==> src/rtl/stump_control_seq.sv <==
// Stump control unit: FETCH/EXECUTE/MEMORY sequencing, instruction register and decode.
// Adds a memory wait-state handshake with a bus-timeout trap, a HALT instruction with
// run/resume, and drives every don't-care decode field to 0.
module stump_control_seq #(
    parameter logic [2:0] PC_REG    = 3'd7,
    parameter int         TIMEOUT_W = 4,
    parameter bit         HALT_EN   = 1'b1
) (
    input  logic        clk,
    input  logic        rst,
    input  logic        run,
    input  logic        mem_ready,
    input  logic [15:0] mem_rdata,
    input  logic [3:0]  cc,
    output logic [15:0] ir,
    output logic        fetch,
    output logic        execute,
    output logic        memory,
    output logic        halted,
    output logic        bus_err,
    output logic        ext_op,
    output logic        reg_write,
    output logic [2:0]  dest,
    output logic [2:0]  srcA,
    output logic [2:0]  srcB,
    output logic [1:0]  shift_op,
    output logic        opB_mux_sel,
    output logic [2:0]  alu_func,
    output logic        cc_en,
    output logic        mem_ren,
    output logic        mem_wen
);

    typedef enum logic [2:0] {
        S_FETCH,
        S_EXECUTE,
        S_MEMORY,
        S_HALT,
        S_ERROR
    } state_t;

    localparam logic [2:0]           OP_LDST   = 3'b110;
    localparam logic [2:0]           OP_BCC    = 3'b111;
    localparam logic [2:0]           ALU_ADD   = 3'b000;
    localparam logic [15:0]          HALT_INSN = 16'hE1FF;
    localparam logic [TIMEOUT_W-1:0] WAIT_MAX  = '1;

    state_t               state;
    state_t               state_next;
    logic [TIMEOUT_W-1:0] wait_cnt;
    logic                 waiting;
    logic                 timed_out;
    logic [2:0]           opcode;
    logic                 is_imm;
    logic                 is_store;
    logic                 is_halt;
    logic                 branch_taken;
    logic                 flag_n;
    logic                 flag_z;
    logic                 flag_v;
    logic                 flag_c;

    assign opcode   = ir[15:13];
    assign is_imm   = ir[12];
    assign is_store = ir[11];
    assign is_halt  = HALT_EN && (ir == HALT_INSN);

    assign flag_n = cc[3];
    assign flag_z = cc[2];
    assign flag_v = cc[1];
    assign flag_c = cc[0];

    // A memory access is outstanding whenever the sequencer sits in FETCH or MEMORY without ready.
    assign waiting   = ((state == S_FETCH) || (state == S_MEMORY)) && !mem_ready;
    assign timed_out = waiting && (wait_cnt == WAIT_MAX);

    // Evaluate the branch condition field ir[11:8] against the {N,Z,V,C} flags.
    always_comb begin
        branch_taken = 1'b0;
        case (ir[11:8])
            4'b0000: branch_taken = 1'b1;                                  // AL
            4'b0001: branch_taken = 1'b0;                                  // NV
            4'b0010: branch_taken = !flag_c && !flag_z;                    // HI
            4'b0011: branch_taken = flag_c || flag_z;                      // LS
            4'b0100: branch_taken = !flag_c;                               // CC
            4'b0101: branch_taken = flag_c;                                // CS
            4'b0110: branch_taken = !flag_z;                               // NE
            4'b0111: branch_taken = flag_z;                                // EQ
            4'b1000: branch_taken = !flag_v;                               // VC
            4'b1001: branch_taken = flag_v;                                // VS
            4'b1010: branch_taken = !flag_n;                               // PL
            4'b1011: branch_taken = flag_n;                                // MI
            4'b1100: branch_taken = (flag_n == flag_v);                    // GE
            4'b1101: branch_taken = (flag_n != flag_v);                    // LT
            4'b1110: branch_taken = !flag_z && (flag_n == flag_v);         // GT
            4'b1111: branch_taken = flag_z || (flag_n != flag_v);          // LE
            default: branch_taken = 1'b0;
        endcase
    end

    // Next-state selection; a ready on the timeout cycle completes the access instead of trapping.
    always_comb begin
        state_next = state;
        case (state)
            S_FETCH: begin
                if (mem_ready) begin
                    state_next = S_EXECUTE;
                end else if (timed_out) begin
                    state_next = S_ERROR;
                end
            end
            S_EXECUTE: begin
                if (is_halt) begin
                    state_next = S_HALT;
                end else if (opcode == OP_LDST) begin
                    state_next = S_MEMORY;
                end else begin
                    state_next = S_FETCH;
                end
            end
            S_MEMORY: begin
                if (mem_ready) begin
                    state_next = S_FETCH;
                end else if (timed_out) begin
                    state_next = S_ERROR;
                end
            end
            S_HALT: begin
                if (run) begin
                    state_next = S_FETCH;
                end
            end
            S_ERROR: begin
                state_next = S_ERROR;
            end
            default: begin
                state_next = S_FETCH;
            end
        endcase
    end

    // State register; reset abandons any access in flight.
    always_ff @(posedge clk or posedge rst) begin
        if (rst) begin
            state <= S_FETCH;
        end else begin
            state <= state_next;
        end
    end

    // Instruction register captures the fetched word when the fetch completes.
    always_ff @(posedge clk or posedge rst) begin
        if (rst) begin
            ir <= 16'h0000;
        end else if ((state == S_FETCH) && mem_ready) begin
            ir <= mem_rdata;
        end
    end

    // Consecutive not-ready counter: cleared on any state change, saturates rather than wrapping.
    always_ff @(posedge clk or posedge rst) begin
        if (rst) begin
            wait_cnt <= '0;
        end else if (state_next != state) begin
            wait_cnt <= '0;
        end else if (waiting && (wait_cnt != WAIT_MAX)) begin
            wait_cnt <= wait_cnt + 1'b1;
        end
    end

    // Decode: outputs depend only on state, ir, cc and mem_ready; everything not driven stays 0.
    always_comb begin
        fetch       = 1'b0;
        execute     = 1'b0;
        memory      = 1'b0;
        halted      = 1'b0;
        bus_err     = 1'b0;
        ext_op      = 1'b0;
        reg_write   = 1'b0;
        dest        = 3'd0;
        srcA        = 3'd0;
        srcB        = 3'd0;
        shift_op    = 2'd0;
        opB_mux_sel = 1'b0;
        alu_func    = 3'd0;
        cc_en       = 1'b0;
        mem_ren     = 1'b0;
        mem_wen     = 1'b0;
        case (state)
            S_FETCH: begin
                fetch    = 1'b1;
                mem_ren  = 1'b1;
                srcA     = PC_REG;
                alu_func = ALU_ADD;
                if (mem_ready) begin
                    reg_write = 1'b1;
                    dest      = PC_REG;
                end
            end
            S_EXECUTE: begin
                execute = 1'b1;
                if (is_halt) begin
                    reg_write = 1'b0;
                end else if (opcode == OP_BCC) begin
                    ext_op      = 1'b1;
                    opB_mux_sel = 1'b1;
                    srcA        = PC_REG;
                    dest        = PC_REG;
                    alu_func    = ALU_ADD;
                    reg_write   = branch_taken;
                end else begin
                    dest = ir[10:8];
                    srcA = ir[7:5];
                    if (is_imm) begin
                        opB_mux_sel = 1'b1;
                    end else begin
                        srcB     = ir[4:2];
                        shift_op = ir[1:0];
                    end
                    if (opcode == OP_LDST) begin
                        alu_func = ALU_ADD;
                    end else begin
                        alu_func  = opcode;
                        reg_write = 1'b1;
                        cc_en     = 1'b1;
                    end
                end
            end
            S_MEMORY: begin
                memory = 1'b1;
                if (is_store) begin
                    mem_wen = 1'b1;
                    srcA    = ir[10:8];
                end else begin
                    mem_ren   = 1'b1;
                    dest      = ir[10:8];
                    reg_write = mem_ready;
                end
            end
            S_HALT: begin
                halted = 1'b1;
            end
            S_ERROR: begin
                bus_err = 1'b1;
            end
            default: begin
                fetch = 1'b0;
            end
        endcase
    end

endmodule

==> config.mk <==
export PLATFORM = ihp-sg13g2
export DESIGN_NAME = stump_control_seq
export DESIGN_NICKNAME = d
export VERILOG_FILES = /design/src/rtl/stump_control_seq.sv
export SDC_FILE = /design/constraint.sdc
export NUM_CORES = 1
export LEC_CHECK = 0
export ABC_AREA = 1
export BUFFER_PORTS_ARGS = -buffer_cell sg13g2_buf_4
export CAP_MARGIN = 10
export CELL_PAD_IN_SITES_DETAIL_PLACEMENT = 0
export CELL_PAD_IN_SITES_GLOBAL_PLACEMENT = 1
export CORE_AREA = 20 20 103 106
export DETAILED_ROUTE_END_ITERATION = 7
export DIE_AREA = 0 0 123 126
export PLACE_DENSITY_LB_ADDON = 0.1
export SYNTH_ARGS = -nofsm -noshare
export SYNTH_HDL_FRONTEND = slang
export SYNTH_SLANG_ARGS = --single-unit
==> constraint.sdc <==
create_clock -name clk -period 3.3 [get_ports clk]
set_clock_uncertainty 0.15 [all_clocks]
set_input_delay 0.165 -clock clk [delete_from_list [all_inputs] [get_ports clk]]
set_output_delay 0.165 -clock clk [all_outputs]
set_load 0.01 [all_outputs]
# After elaboration in Yosys (flattened, before gate mapping)
# Index checks and enable logic that the tools add are counted.
# word_totals
register_bits	23
out_inout_bits	41
# op_classes
addsub	1
n_eq_ne	27
n_mux	56
n_reduce_logical	17
# op_table
op	count
3-bit two-way mux	19
4-bit equality test, second input constant	9
1-bit two-way mux	23
3-bit case mux with 3 select lines	2
16-bit equality test, second input constant	1
4-bit by 3-bit equality test with 1-bit output, second input constant	4
1-bit case mux with 16 select lines	1
3-bit case mux with 5 select lines	1
2-bit two-way mux	6
3-bit equality test, second input constant	3
4-bit by 2-bit equality test with 1-bit output, second input constant	2
4-bit two-way mux	2
3-bit by 2-bit equality test with 1-bit output, second input constant	2
1-bit logical AND	6
1-bit logical NOT	5
4-bit by 1-bit adder with 4-bit output, second input constant	1
4-bit by 1-bit equality test with 1-bit output, second input constant	1
4-bit logical NOT	1
4-bit inequality test, second input constant	1
3-bit by 1-bit equality test with 1-bit output, second input constant	1
3-bit logical NOT	1
1-bit logical OR	3
3-bit inequality test	1
1-bit case mux with 3 select lines	1
other kinds (4)	4

# Longest topological paths before layout
# Gate-level depths: netlist (run 1).
# depth
word_depth	9
ltp_mapped	10
depth_no_buf	10

# Worst setup path before layout (run 1)
# OpenSTA, ideal clock, no wires.
# synth_path
kind	flip-flop to output port
startpoint	register state[0]
endpoint	output srcA[0]
t_arrival_ns	0.868
setup_slack_ns	2.117
path_stages_with_launch	9
path_cell_list	dfrbpq_1 > inv_4 > nor3_2 > inv_4 > a21oi_2 > inv_2 > nor2b_2 > nor2_2 > nand2_1
# synth_via
elab_chain_cells	2
word_cells_on_any_way	4
cone_classes	eq/ne: 2; mux: 1; reduce/logical: 1
# synth_rtl
item	line_no	text
from (decl)	48	state_t state;
from (signal assigned)	147	state <= state_next;
3-bit by 2-bit equality test with 1-bit output (tied with other cells)	189	case (state)
3-bit case mux with 3 select lines (*)	189	
to (decl)	24	output logic [2:0] srcA,
# Every way passes the cells marked *; elsewhere a longest branch is shown, timed or not.

# Final worst setup path (run 1)
# layout_path
startpoint	register state[0]
endpoint	output alu_func[0]
# layout_via
elab_chain_cells	2
# layout_rtl
item	line_no	text
3-bit by 1-bit equality test with 1-bit output	189	
3-bit two-way mux	189	
to (decl)	28	output logic [2:0] alu_func,
# No other way between the ends.

==> results.ini, run 1 <==
[status]
outcome = finished clean

[yosys]
synth_compound_area_share_pct = 11.1
synth_area_leaders = dfrbpq_1 42%, nor2_1 7.7%, a21oi_1 7.5%
synth_area_leader_cell = dfrbpq_1
synth_comb_area_leader = simple AND/OR/NAND/NOR gates
synth_commonest_cells = 28 x nor2_1, 27 x nand2_1, 23 x dfrbpq_1
synth_fp_nets = 220
synthSimpleGateAreaFrac_pct = 33.5
syn-instance-count = 196
synth_top_area_share_pct = 42.5
synth_xor_area_share_pct = 1.09
yosys_register_bits = 23
synth.distinct_cells = 26
ys_warn_count = 1
synthMuxAreaShare_pct = 4.10
seq_area_frac_synth_pct = 42.5
syn_avg_cell_area_um2 = 13.5
netlist_area_um2 = 2650
synthFlopType = dfrbpq_1
yosys.cell_count.top_type = nor2_1

[drt]
drc = 0
dr.first_iter.drc_count = 44
wirelength_um = 6110
wl_per_cell_um = 21.9
viasPerCell = 5.18
firstDrtPassIters = 4
via_count = 1445
ant_nets = 0

[global_routing]
grt_pass1_vias = 1550
grt-ovfl-total = 0
track_usage_pct = 5.69
grt_antenna_before_repair = 0
grt_pass1_wl_um = 9860
grt_max_degree = 9

[timing]
drv_fanout = 0
worst_slew_pin_slew_ns = 0.321
slew_headroom_pct = 87.2
fmax_mhz = 623
finalSetupTns_ns = 0
slew_viol_final = 0
grt_setup_unrepaired = false
setup_violations = 0
fin_crit_ns = 1.60
fin_crit_sh_pct = 48.6
final-hold-violation-count = 0

[cells_and_area]
fin_nets = 304
drive_gt1_share_pct = 32.3
final_cells = 279
num-fill-cells = 401
syn2layout_area_growth_pct = 44.0
n_antenna_cell = 0

[die]
num_rows = 22
dieArea_um2 = 15500
pin_count = 65
die_w_um = 123
die_h_um = 126
taps = 0
coreArea_um2 = 6870
start_util_pct = 38.6

[setup_path]
critPathKind = register to output pin
timing.rr.end = ir[15]
reg2reg_from = state[1]
required_ns = 2.98
cp.arrival_ns = 1.29
reg2reg_slack_ns = 1.78
reg2reg_depth = 6
end_kind = output pin
crit_fanout = 8
critPathLaunchType = register

[flow_run]
drv_cap = 0

[hold_path]
hold_start = mem_rdata[9]
min_path_type = input pin to register
min_path_cells = 3
whs_endpoint = ir[9]

[place]
hpwlAfterDp_um = 5280
port_buffers = 64
place_congestion = 0.531
dp_cells = 265

[cts]
cts_tree = done
cts_buffers = 5
clk_latency_ns = 0.19
clock-sinks = 23
cts.repair.resized = 0
clkTransAtPathRegs_ns = 0.04
cts.htree.levels = 2
cts_root_buf = buf_4
clk_path_buf_depth = 2

[power]
power_per_cell_area_nw_per_um2 = 310
cellLeakagePower_uw = 0.216
irDropWorstVdd_mv = 2.35

[through the flow]
step	instance area [um2]	util [%]	setup WS [ns]	total power (uW)	hold slack, ns
6_report	3820	55.6	1.70	1190	0.00580
5_1_grt	3820	55.6	1.56	1270	0.00137
4_1_cts	3800	55.4	1.66	1200	0.000769
3_5_place_dp	3610	52.6	1.78	1080	0.166
3_3_place_gp	3610	52.6	1.80	1080	0.167
2_1_floorplan	2650	-	2.12	805	0.129
[logic make-up (layout without fill, tap and decap cells)]
group | after synthesis | after routing
buffers and inverters | 31 | 114
xor gates and xnor gates | 2 | 2
DFF | 23 | 23
and+or+nand+nor | 103 | 103
AOI/OAI and AO/OA | 31 | 31
muxes | 6 | 6
[flip-flops by register name, indices dropped and copies added, names as in the netlist]
register  count
state         3
wait_cnt      4
ir           16
[layout make-up]
type                       instances  area, um2  share of cell area, %
multi-input combinational        142       1320                   34.6
timing repair buffer              80       1120                   29.3
sequential                        23       1130                   29.5
inverter                          28        174                   4.56
clock buffer                       5       72.6                   1.90
clock inverter                     1       5.44                  0.143
[per-layer routing]
metal,wire (um),vias up,global-route usage (%)
Metal1,-,821,-
Metal2,3410,619,14.3
Metal3,2670,5,9.19
Metal4,32,0,0
Metal5,0,-,0
[critical path, stage by stage (launching register included)]
cell,delay (ns)
dfrbpq_1,0.23
inv_4,0.05
nor3_2,0.17
inv_4,0.05
buf_1,0.16
nor2_1,0.17
inv_1,0.09
nor2_1,0.07
buf_4,0.10
[what timing repair did]
| action | in CTS | in global routing |
|---|---|---|
| hold buffers | 7 | 1 |
| setup endpoints to repair | 0 | 0 |
| setup buffers | 0 | 0 |
| endpoints found under the hold margin | 7 | 1 |
[how the worst max path moves through the flow]
stage                  endpoint  cells past startpoint  slack (ns)      from
floorplan               srcA[0]                      8        2.12  state[0]
global placement         ir[15]                      6        1.80  state[1]
detailed placement       ir[14]                      6        1.78  state[1]
CTS                 alu_func[2]                      8        1.66  state[0]
global route        alu_func[2]                      8        1.56  state[0]
finish              alu_func[0]                      8        1.70  state[0]
[power breakdown]
part	internal, uW	switching [uW]
sequential	488	68.0
combinational	272	244
clock	56.7	56.0
[layout by cell type, fill, tap and decap left out, types with 8 or more instances in the layout]
master	instances
buf_4	69
nor2_1	28
nand2_1	27
inv_1	23
dfrbpq_1	23
a21oi_1	22
nor3_1	11
nand3_1	10
dlygate4sd3_1	8
buf_1	8
Power figures use the tool's default switching activity.
==> run 2: changes to the inputs <==
--- a/config.mk
+++ b/config.mk
@@ -10,9 +10,9 @@
 export CAP_MARGIN = 10
 export CELL_PAD_IN_SITES_DETAIL_PLACEMENT = 0
 export CELL_PAD_IN_SITES_GLOBAL_PLACEMENT = 1
-export CORE_AREA = 20 20 103 106
+export CORE_AREA = 20 20 106 109
 export DETAILED_ROUTE_END_ITERATION = 7
-export DIE_AREA = 0 0 123 126
+export DIE_AREA = 0 0 126 129
 export PLACE_DENSITY_LB_ADDON = 0.1
 export SYNTH_ARGS = -nofsm -noshare
 export SYNTH_HDL_FRONTEND = slang
==> constraint.sdc (replaced) <==
create_clock -name clk -period 1.6 [get_ports clk]
set_clock_uncertainty 0.15 [all_clocks]
set_input_delay 0.08 -clock clk [delete_from_list [all_inputs] [get_ports clk]]
set_output_delay 0.08 -clock clk [all_outputs]
set_load 0.01 [all_outputs]
==> results.ini, run 2 (synthesis gave the netlist of run 1 again) <==
[cts]
clock-sinks = 23  ; unchanged
clk_path_buf_depth = 2  ; unchanged
cts_buffers = 5  ; unchanged
clk_latency_ns = 0.19  ; about the same
cts_root_buf = buf_4
cts_tree = done
clkTransAtPathRegs_ns = 0.04  ; about the same
cts.htree.levels = 2  ; unchanged
post-cts-setup-buffer-count = 0  ; unchanged

[place]
port_buffers = 64  ; unchanged
post_dp_cell_area_um2 = 3620  ; +0.20%
hpwlAfterDp_um = 5450  ; +3.3%
place_congestion = 0.555  ; +4.5%

[setup_path]
path_cells = inv_4 > nor3_2 > inv_4 > buf_1 > nor2_2 > inv_1 > nor2b_1 > buf_4
slowest_stage = dfrbpq_1
cp_top_family = buffers and inverters
reg2reg_depth = 9  ; +3
cp_common_cell = inv_4
crit_fanout = 8  ; unchanged
end_kind = output pin
reg2reg_from = state[0]
timing.rr.end = wait_cnt[2]
cp_slowest_stage_delay_ns = 0.23  ; about the same
critPathBufInv = 5  ; unchanged
reg2reg_slack_ns = 0.28  ; -1.50 ns
critPathLaunchType = register
cp.arrival_ns = 1.22  ; -0.07 ns
critPathKind = register to output pin
required_ns = 1.37  ; -1.61 ns

[timing]
worst_slew_pin_slew_ns = 0.257  ; -0.0642 ns
grt_setup_unrepaired = false
drv_fanout = 0  ; unchanged
slew_headroom_pct = 89.8  ; +2.6 points
fin_crit_sh_pct = 90.8
hold-worst-slack_ns = 0.0292  ; +0.0234 ns
fin_crit_ns = 1.45
setup_violations = 0  ; unchanged
fmax_mhz = 688
final-hold-violation-count = 0  ; unchanged
finalSetupTns_ns = 0  ; unchanged
slew_viol_final = 0  ; unchanged

[drt]
dr.first_iter.drc_count = 51  ; +16%
wl_metal4_um = 22  ; -31%
metal3_length_um = 3170  ; +19%
firstDrtPassIters = 4  ; unchanged
wirelength_um = 6530  ; +6.8%
wl_metal2_um = 3330  ; -2.2%
drc = 0  ; unchanged
ant_nets = 0  ; unchanged
via_count = 1480  ; +2.4%
wl_per_cell_um = 22.7  ; +3.5%
viasPerCell = 5.14  ; -0.78%

[global_routing]
grt_pass1_wl_um = 10200  ; +3.3%
track_usage_pct = 5.81  ; +0.12 points
grt_pass1_vias = 1594  ; +2.8%
grtUsagemetal4_pct = 0  ; unchanged
top_usage_layer = Metal2
use_metal2_pct = 13.7  ; -0.55 points
grt-ovfl-total = 0  ; unchanged
use_metal3_pct = 10.0  ; +0.81 points
grt_antenna_before_repair = 0  ; unchanged
grt_max_degree = 9  ; unchanged

[flow_run]
drv_cap = 0  ; unchanged

[cells_and_area]
syn2layout_area_growth_pct = 49.3
fin_nets = 313  ; +3.0%
stdcell_area_um2 = 3960  ; +3.7%
n_antenna_cell = 0  ; unchanged
layout_commonest_cell = buf_4
drive_gt1_share_pct = 31.6  ; -0.66 points
largest_reg_flops = 16  ; unchanged
final_cell_mix = 69 x buf_4, 27 x nor2_1, 27 x nand2_1
top_register = ir
largestRegisters = ir: 16 flops, wait_cnt: 4 flops, state: 3 flops

[die]
pin_count = 65  ; unchanged
dieArea_um2 = 16300  ; +4.9%
coreArea_um2 = 7110  ; +3.5%
taps = 0  ; unchanged
die_w_um = 126  ; +2.4%
start_util_pct = 37.3  ; -1.3 points
die_h_um = 129  ; +2.4%
num_rows = 22  ; unchanged

[power]
irDropWorstVdd_mv = 3.23  ; +38%
clockPowerShare_pct = 9.4  ; about the same
swShare_pct = 31.4  ; +0.35 points
power_per_cell_area_nw_per_um2 = 625  ; +100%
seq_power_share_pct = 46.3  ; -0.6 points
cellLeakagePower_uw = 0.224  ; +3.6%
p_int_uw = 1700  ; +110%
p_sw_uw = 779  ; +110%
power_frac_comb_pct = 44.3  ; +0.7 points

[hold_path]
min_path_type = input pin to async pin

[status]
outcome = finished clean

-- run 2: cell types whose count changed in the layout (fill, tap and decap cells not counted) --
cell / before / now
buf_1: 8 / 9
dlygate4sd3_1: 8 / 16
nor2_1: 28 / 27
nor2_2: 3 / 4
-- run 2: repair_timing --
item	CTS	global route
resized for setup	0	1
endpoints found under the hold margin	16	0
setup endpoints to repair	0	3
hold buffers	16	0
-- run 2: stage by stage --
step	setup WS [ns]	total power [uW]	utilization [%]	cells
after global routing	0.0100	2640	55.7	288
after floorplan	0.501	1660	-	196
final	0.147	2480	55.7	288
after global placement	0.344	2240	50.9	266
after detailed placement	0.306	2240	50.9	266
after CTS	0.0983	2500	55.7	288
-- run 2: layout make-up --
cell class	count	area, um2
fillers	423	3140
flip-flops and latches	23	1130
clock inverters	1	5.44
repair buffers	89	1260
clock buffers	5	72.6
inverters	28	174
multi-input cells	142	1330
-- run 2: power groups by stage --
stage          Combinational (uW)  Clock (uW)  Sequential (uW)
6_report                     1100         234             1150
5_1_grt                      1210         267             1170
4_1_cts                      1110         244             1150
3_5_place_dp                 1080           0             1160
3_3_place_gp                 1080           0             1160
2_1_floorplan                 512           0             1150
-- run 2: routing by layer --
layer / share of wire (%) / vias to the layer above
Metal2: 51 / 633
Metal4: 0.34 / 0
Metal5: 0 / -
Metal3: 49 / 8
Metal1: - / 839
-- run 2: how the worst max path moves through the flow --
stage | endpoint | cells after the start | slack [ns] | start
6_report | alu_func[1] | 8 | 0.15 | state[0]
3_5_place_dp | wait_cnt[2] | 8 | 0.31 | state[1]
2_1_floorplan | wait_cnt[0] | 8 | 0.50 | state[1]
3_3_place_gp | dest[0] | 8 | 0.34 | ir[8]
4_1_cts | alu_func[1] | 7 | 0.1 | state[1]
5_1_grt | alu_func[2] | 8 | 0.01 | state[0]
==> run 3: changes to the inputs <==
--- a/config.mk
+++ b/config.mk
@@ -13,7 +13,7 @@
 export CORE_AREA = 20 20 106 109
 export DETAILED_ROUTE_END_ITERATION = 7
 export DIE_AREA = 0 0 126 129
-export PLACE_DENSITY_LB_ADDON = 0.1
+export PLACE_DENSITY = 0.85
 export SYNTH_ARGS = -nofsm -noshare
 export SYNTH_HDL_FRONTEND = slang
 export SYNTH_SLANG_ARGS = --single-unit
==> constraint.sdc (replaced) <==
create_clock -name clk -period 1.45 [get_ports clk]
set_clock_uncertainty 0.15 [all_clocks]
set_input_delay 0.0725 -clock clk [delete_from_list [all_inputs] [get_ports clk]]
set_output_delay 0.0725 -clock clk [all_outputs]
set_load 0.01 [all_outputs]
==> results.ini, run 3 (synthesis gave the netlist of run 1 again) <==
[die]
coreArea_um2 = 7110  ; unchanged
dieArea_um2 = 16300  ; unchanged
start_util_pct = 37.3  ; unchanged
taps = 0  ; unchanged
die_w_um = 126  ; unchanged
num_rows = 22  ; unchanged
pin_count = 65  ; unchanged
die_h_um = 129  ; unchanged

[drt]
wl_metal4_um = 65  ; +200%
wirelength_um = 6960  ; +6.6%
firstDrtPassIters = 4  ; unchanged
metal3_length_um = 2940  ; -7.2%
viasPerCell = 5.18  ; +0.73%
ant_nets = 0  ; unchanged
wl_per_cell_um = 22.7  ; +0.32%
drc = 0  ; unchanged
wl_metal2_um = 3950  ; +18%
dr.first_iter.drc_count = 61  ; +20%
via_count = 1584  ; +7.0%

[cells_and_area]
n_antenna_cell = 0  ; unchanged
fin_nets = 331  ; +5.8%
num-fill-cells = 393  ; -7.1%
syn2layout_area_growth_pct = 56.4
top_register = ir
largestRegisters = ir: 16 flops, wait_cnt: 4 flops, state: 3 flops
stdcell_area_um2 = 4150  ; +4.8%
drive_gt1_share_pct = 36.6  ; +5.0 points
final_cell_mix = 70 x buf_4, 27 x nor2_1, 25 x buf_1
layout_commonest_cell = buf_4
postLayoutCoreUtil_pct = 58.4  ; +2.7 points
largest_reg_flops = 16  ; unchanged

[setup_path]
end_kind = output pin
critPathKind = register to output pin
critPathLaunchType = register
required_ns = 1.23  ; -0.14 ns
crit_fanout = 4  ; -4
cp.arrival_ns = 1.14  ; -0.08 ns

[hold_path]
min_path_type = input pin to register

[global_routing]
grt_max_degree = 9  ; unchanged
grt_pass1_vias = 1610  ; +1.0%
grt_pass1_wl_um = 10500  ; +3.0%
grt-ovfl-total = 0  ; unchanged
grt_antenna_before_repair = 0  ; unchanged
track_usage_pct = 5.92  ; +0.11 points

[place]
hpwlAfterDp_um = 5580  ; +2.4%
post_dp_cell_area_um2 = 3620  ; unchanged
port_buffers = 64  ; unchanged
place_congestion = 0.537  ; -3.4%

[cts]
clk_path_buf_depth = 2  ; unchanged
clock-sinks = 23  ; unchanged
cts_buffers = 5  ; unchanged
cts_tree = done
cts_root_buf = buf_4
clkTransAtPathRegs_ns = 0.05  ; about the same
cts.htree.levels = 2  ; unchanged
clk_latency_ns = 0.20  ; about the same

[power]
power_per_cell_area_nw_per_um2 = 694  ; +11%
cellLeakagePower_uw = 0.217  ; -3.0%
irDropWorstVdd_mv = 8.69  ; +170%

[timing]
worst_slew_pin_slew_ns = 0.234  ; -0.0228 ns
final-hold-violation-count = 0  ; unchanged
fmax_mhz = 732
setup_violations = 0  ; unchanged
drv_fanout = 0  ; unchanged
slew_headroom_pct = 90.7  ; +0.91 points
fin_crit_ns = 1.37
slew_viol_final = 0  ; unchanged
fin_crit_sh_pct = 94.3

[status]
outcome = finished clean

[flow_run]
drv_cap = 0  ; unchanged

## run 3: cell count changes in the layout (fill, tap and decap cells not counted)
cell / delta
nor3_2: +1
buf_2: +1
dfrbpq_2: +12
nand2_2: +5
nor3_1: -1
buf_1: +16
dfrbpq_1: -12
buf_4: +1
inv_1: -1
nand2_1: -5
inv_2: +1
## run 3: layout make-up
cell class                      instances  area [um2]  area share [%]
Clock buffer                            5        72.6            1.75
Clock inverter                          1        5.44           0.131
Inverter                               28         176            4.24
Multi-Input combinational cell        142        1350            32.6
Sequential cell                        23        1150            27.7
Timing Repair Buffer                  107        1400            33.6
## run 3: path summary, 6_finish.rpt
path	startpoint	to	slack, ns	depth (start not counted)
min in group asynchronous	rst	state[0]	0.07	2
min	run	state[0]	0.06	4
max reg2reg	state[0]	ir[14]	0.20	6
max in group asynchronous	rst	ir[11]	0.78	3
min reg2reg	ir[0]	ir[0]	0.18	2
max	state[0]	srcA[0]	0.08	9
## run 3: power by group
| group | switching [uW] | internal [uW] | total, uW |
|---|---|---|---|
| combinational | 648 | 694 | 1340 |
| clock | 138 | 129 | 268 |
| sequential | 137 | 1130 | 1270 |
## run 3: layer usage
metal	share of wire (%)	GRT usage, %
Metal3	42	8.75
Metal4	0.93	0
Metal5	0	0
Metal2	57	15.9
## run 3: worst max-delay path: stages, from the launching register on
cell and delay, ns:
dfrbpq_2 0.21, inv_4 0.03, nor3_2 0.17, inv_4 0.07
a21oi_2 0.10, inv_2 0.05, nor2b_2 0.10, nor2_2 0.09
nand2_2 0.05, buf_4 0.09
## run 3: stage by stage
stage / total power [uW] / std cells / hold slack, ns / worst slack, ns / TNS [ns]
floorplan: 1830 / 196 / 0.0366 / 0.351 / 0
global placement: 2470 / 266 / 0.102 / 0.203 / 0
detailed placement: 2480 / 266 / 0.103 / 0.218 / 0
CTS: 2780 / 288 / 0.0575 / 0.00297 / 0
global route: 3060 / 306 / 0.0894 / -0.0141 / -0.0380
finish: 2880 / 306 / 0.0566 / 0.0833 / 0
## run 3: what timing repair did
item                                    in CTS  in global routing
cloned                                       0                  0
hold endpoints to repair                    16                  0
pin swaps                                    0                  7
setup buffers                                0                 18
endpoints found under the setup margin       5                 10
resized for setup                            2                 18
hold buffers                                16                  0
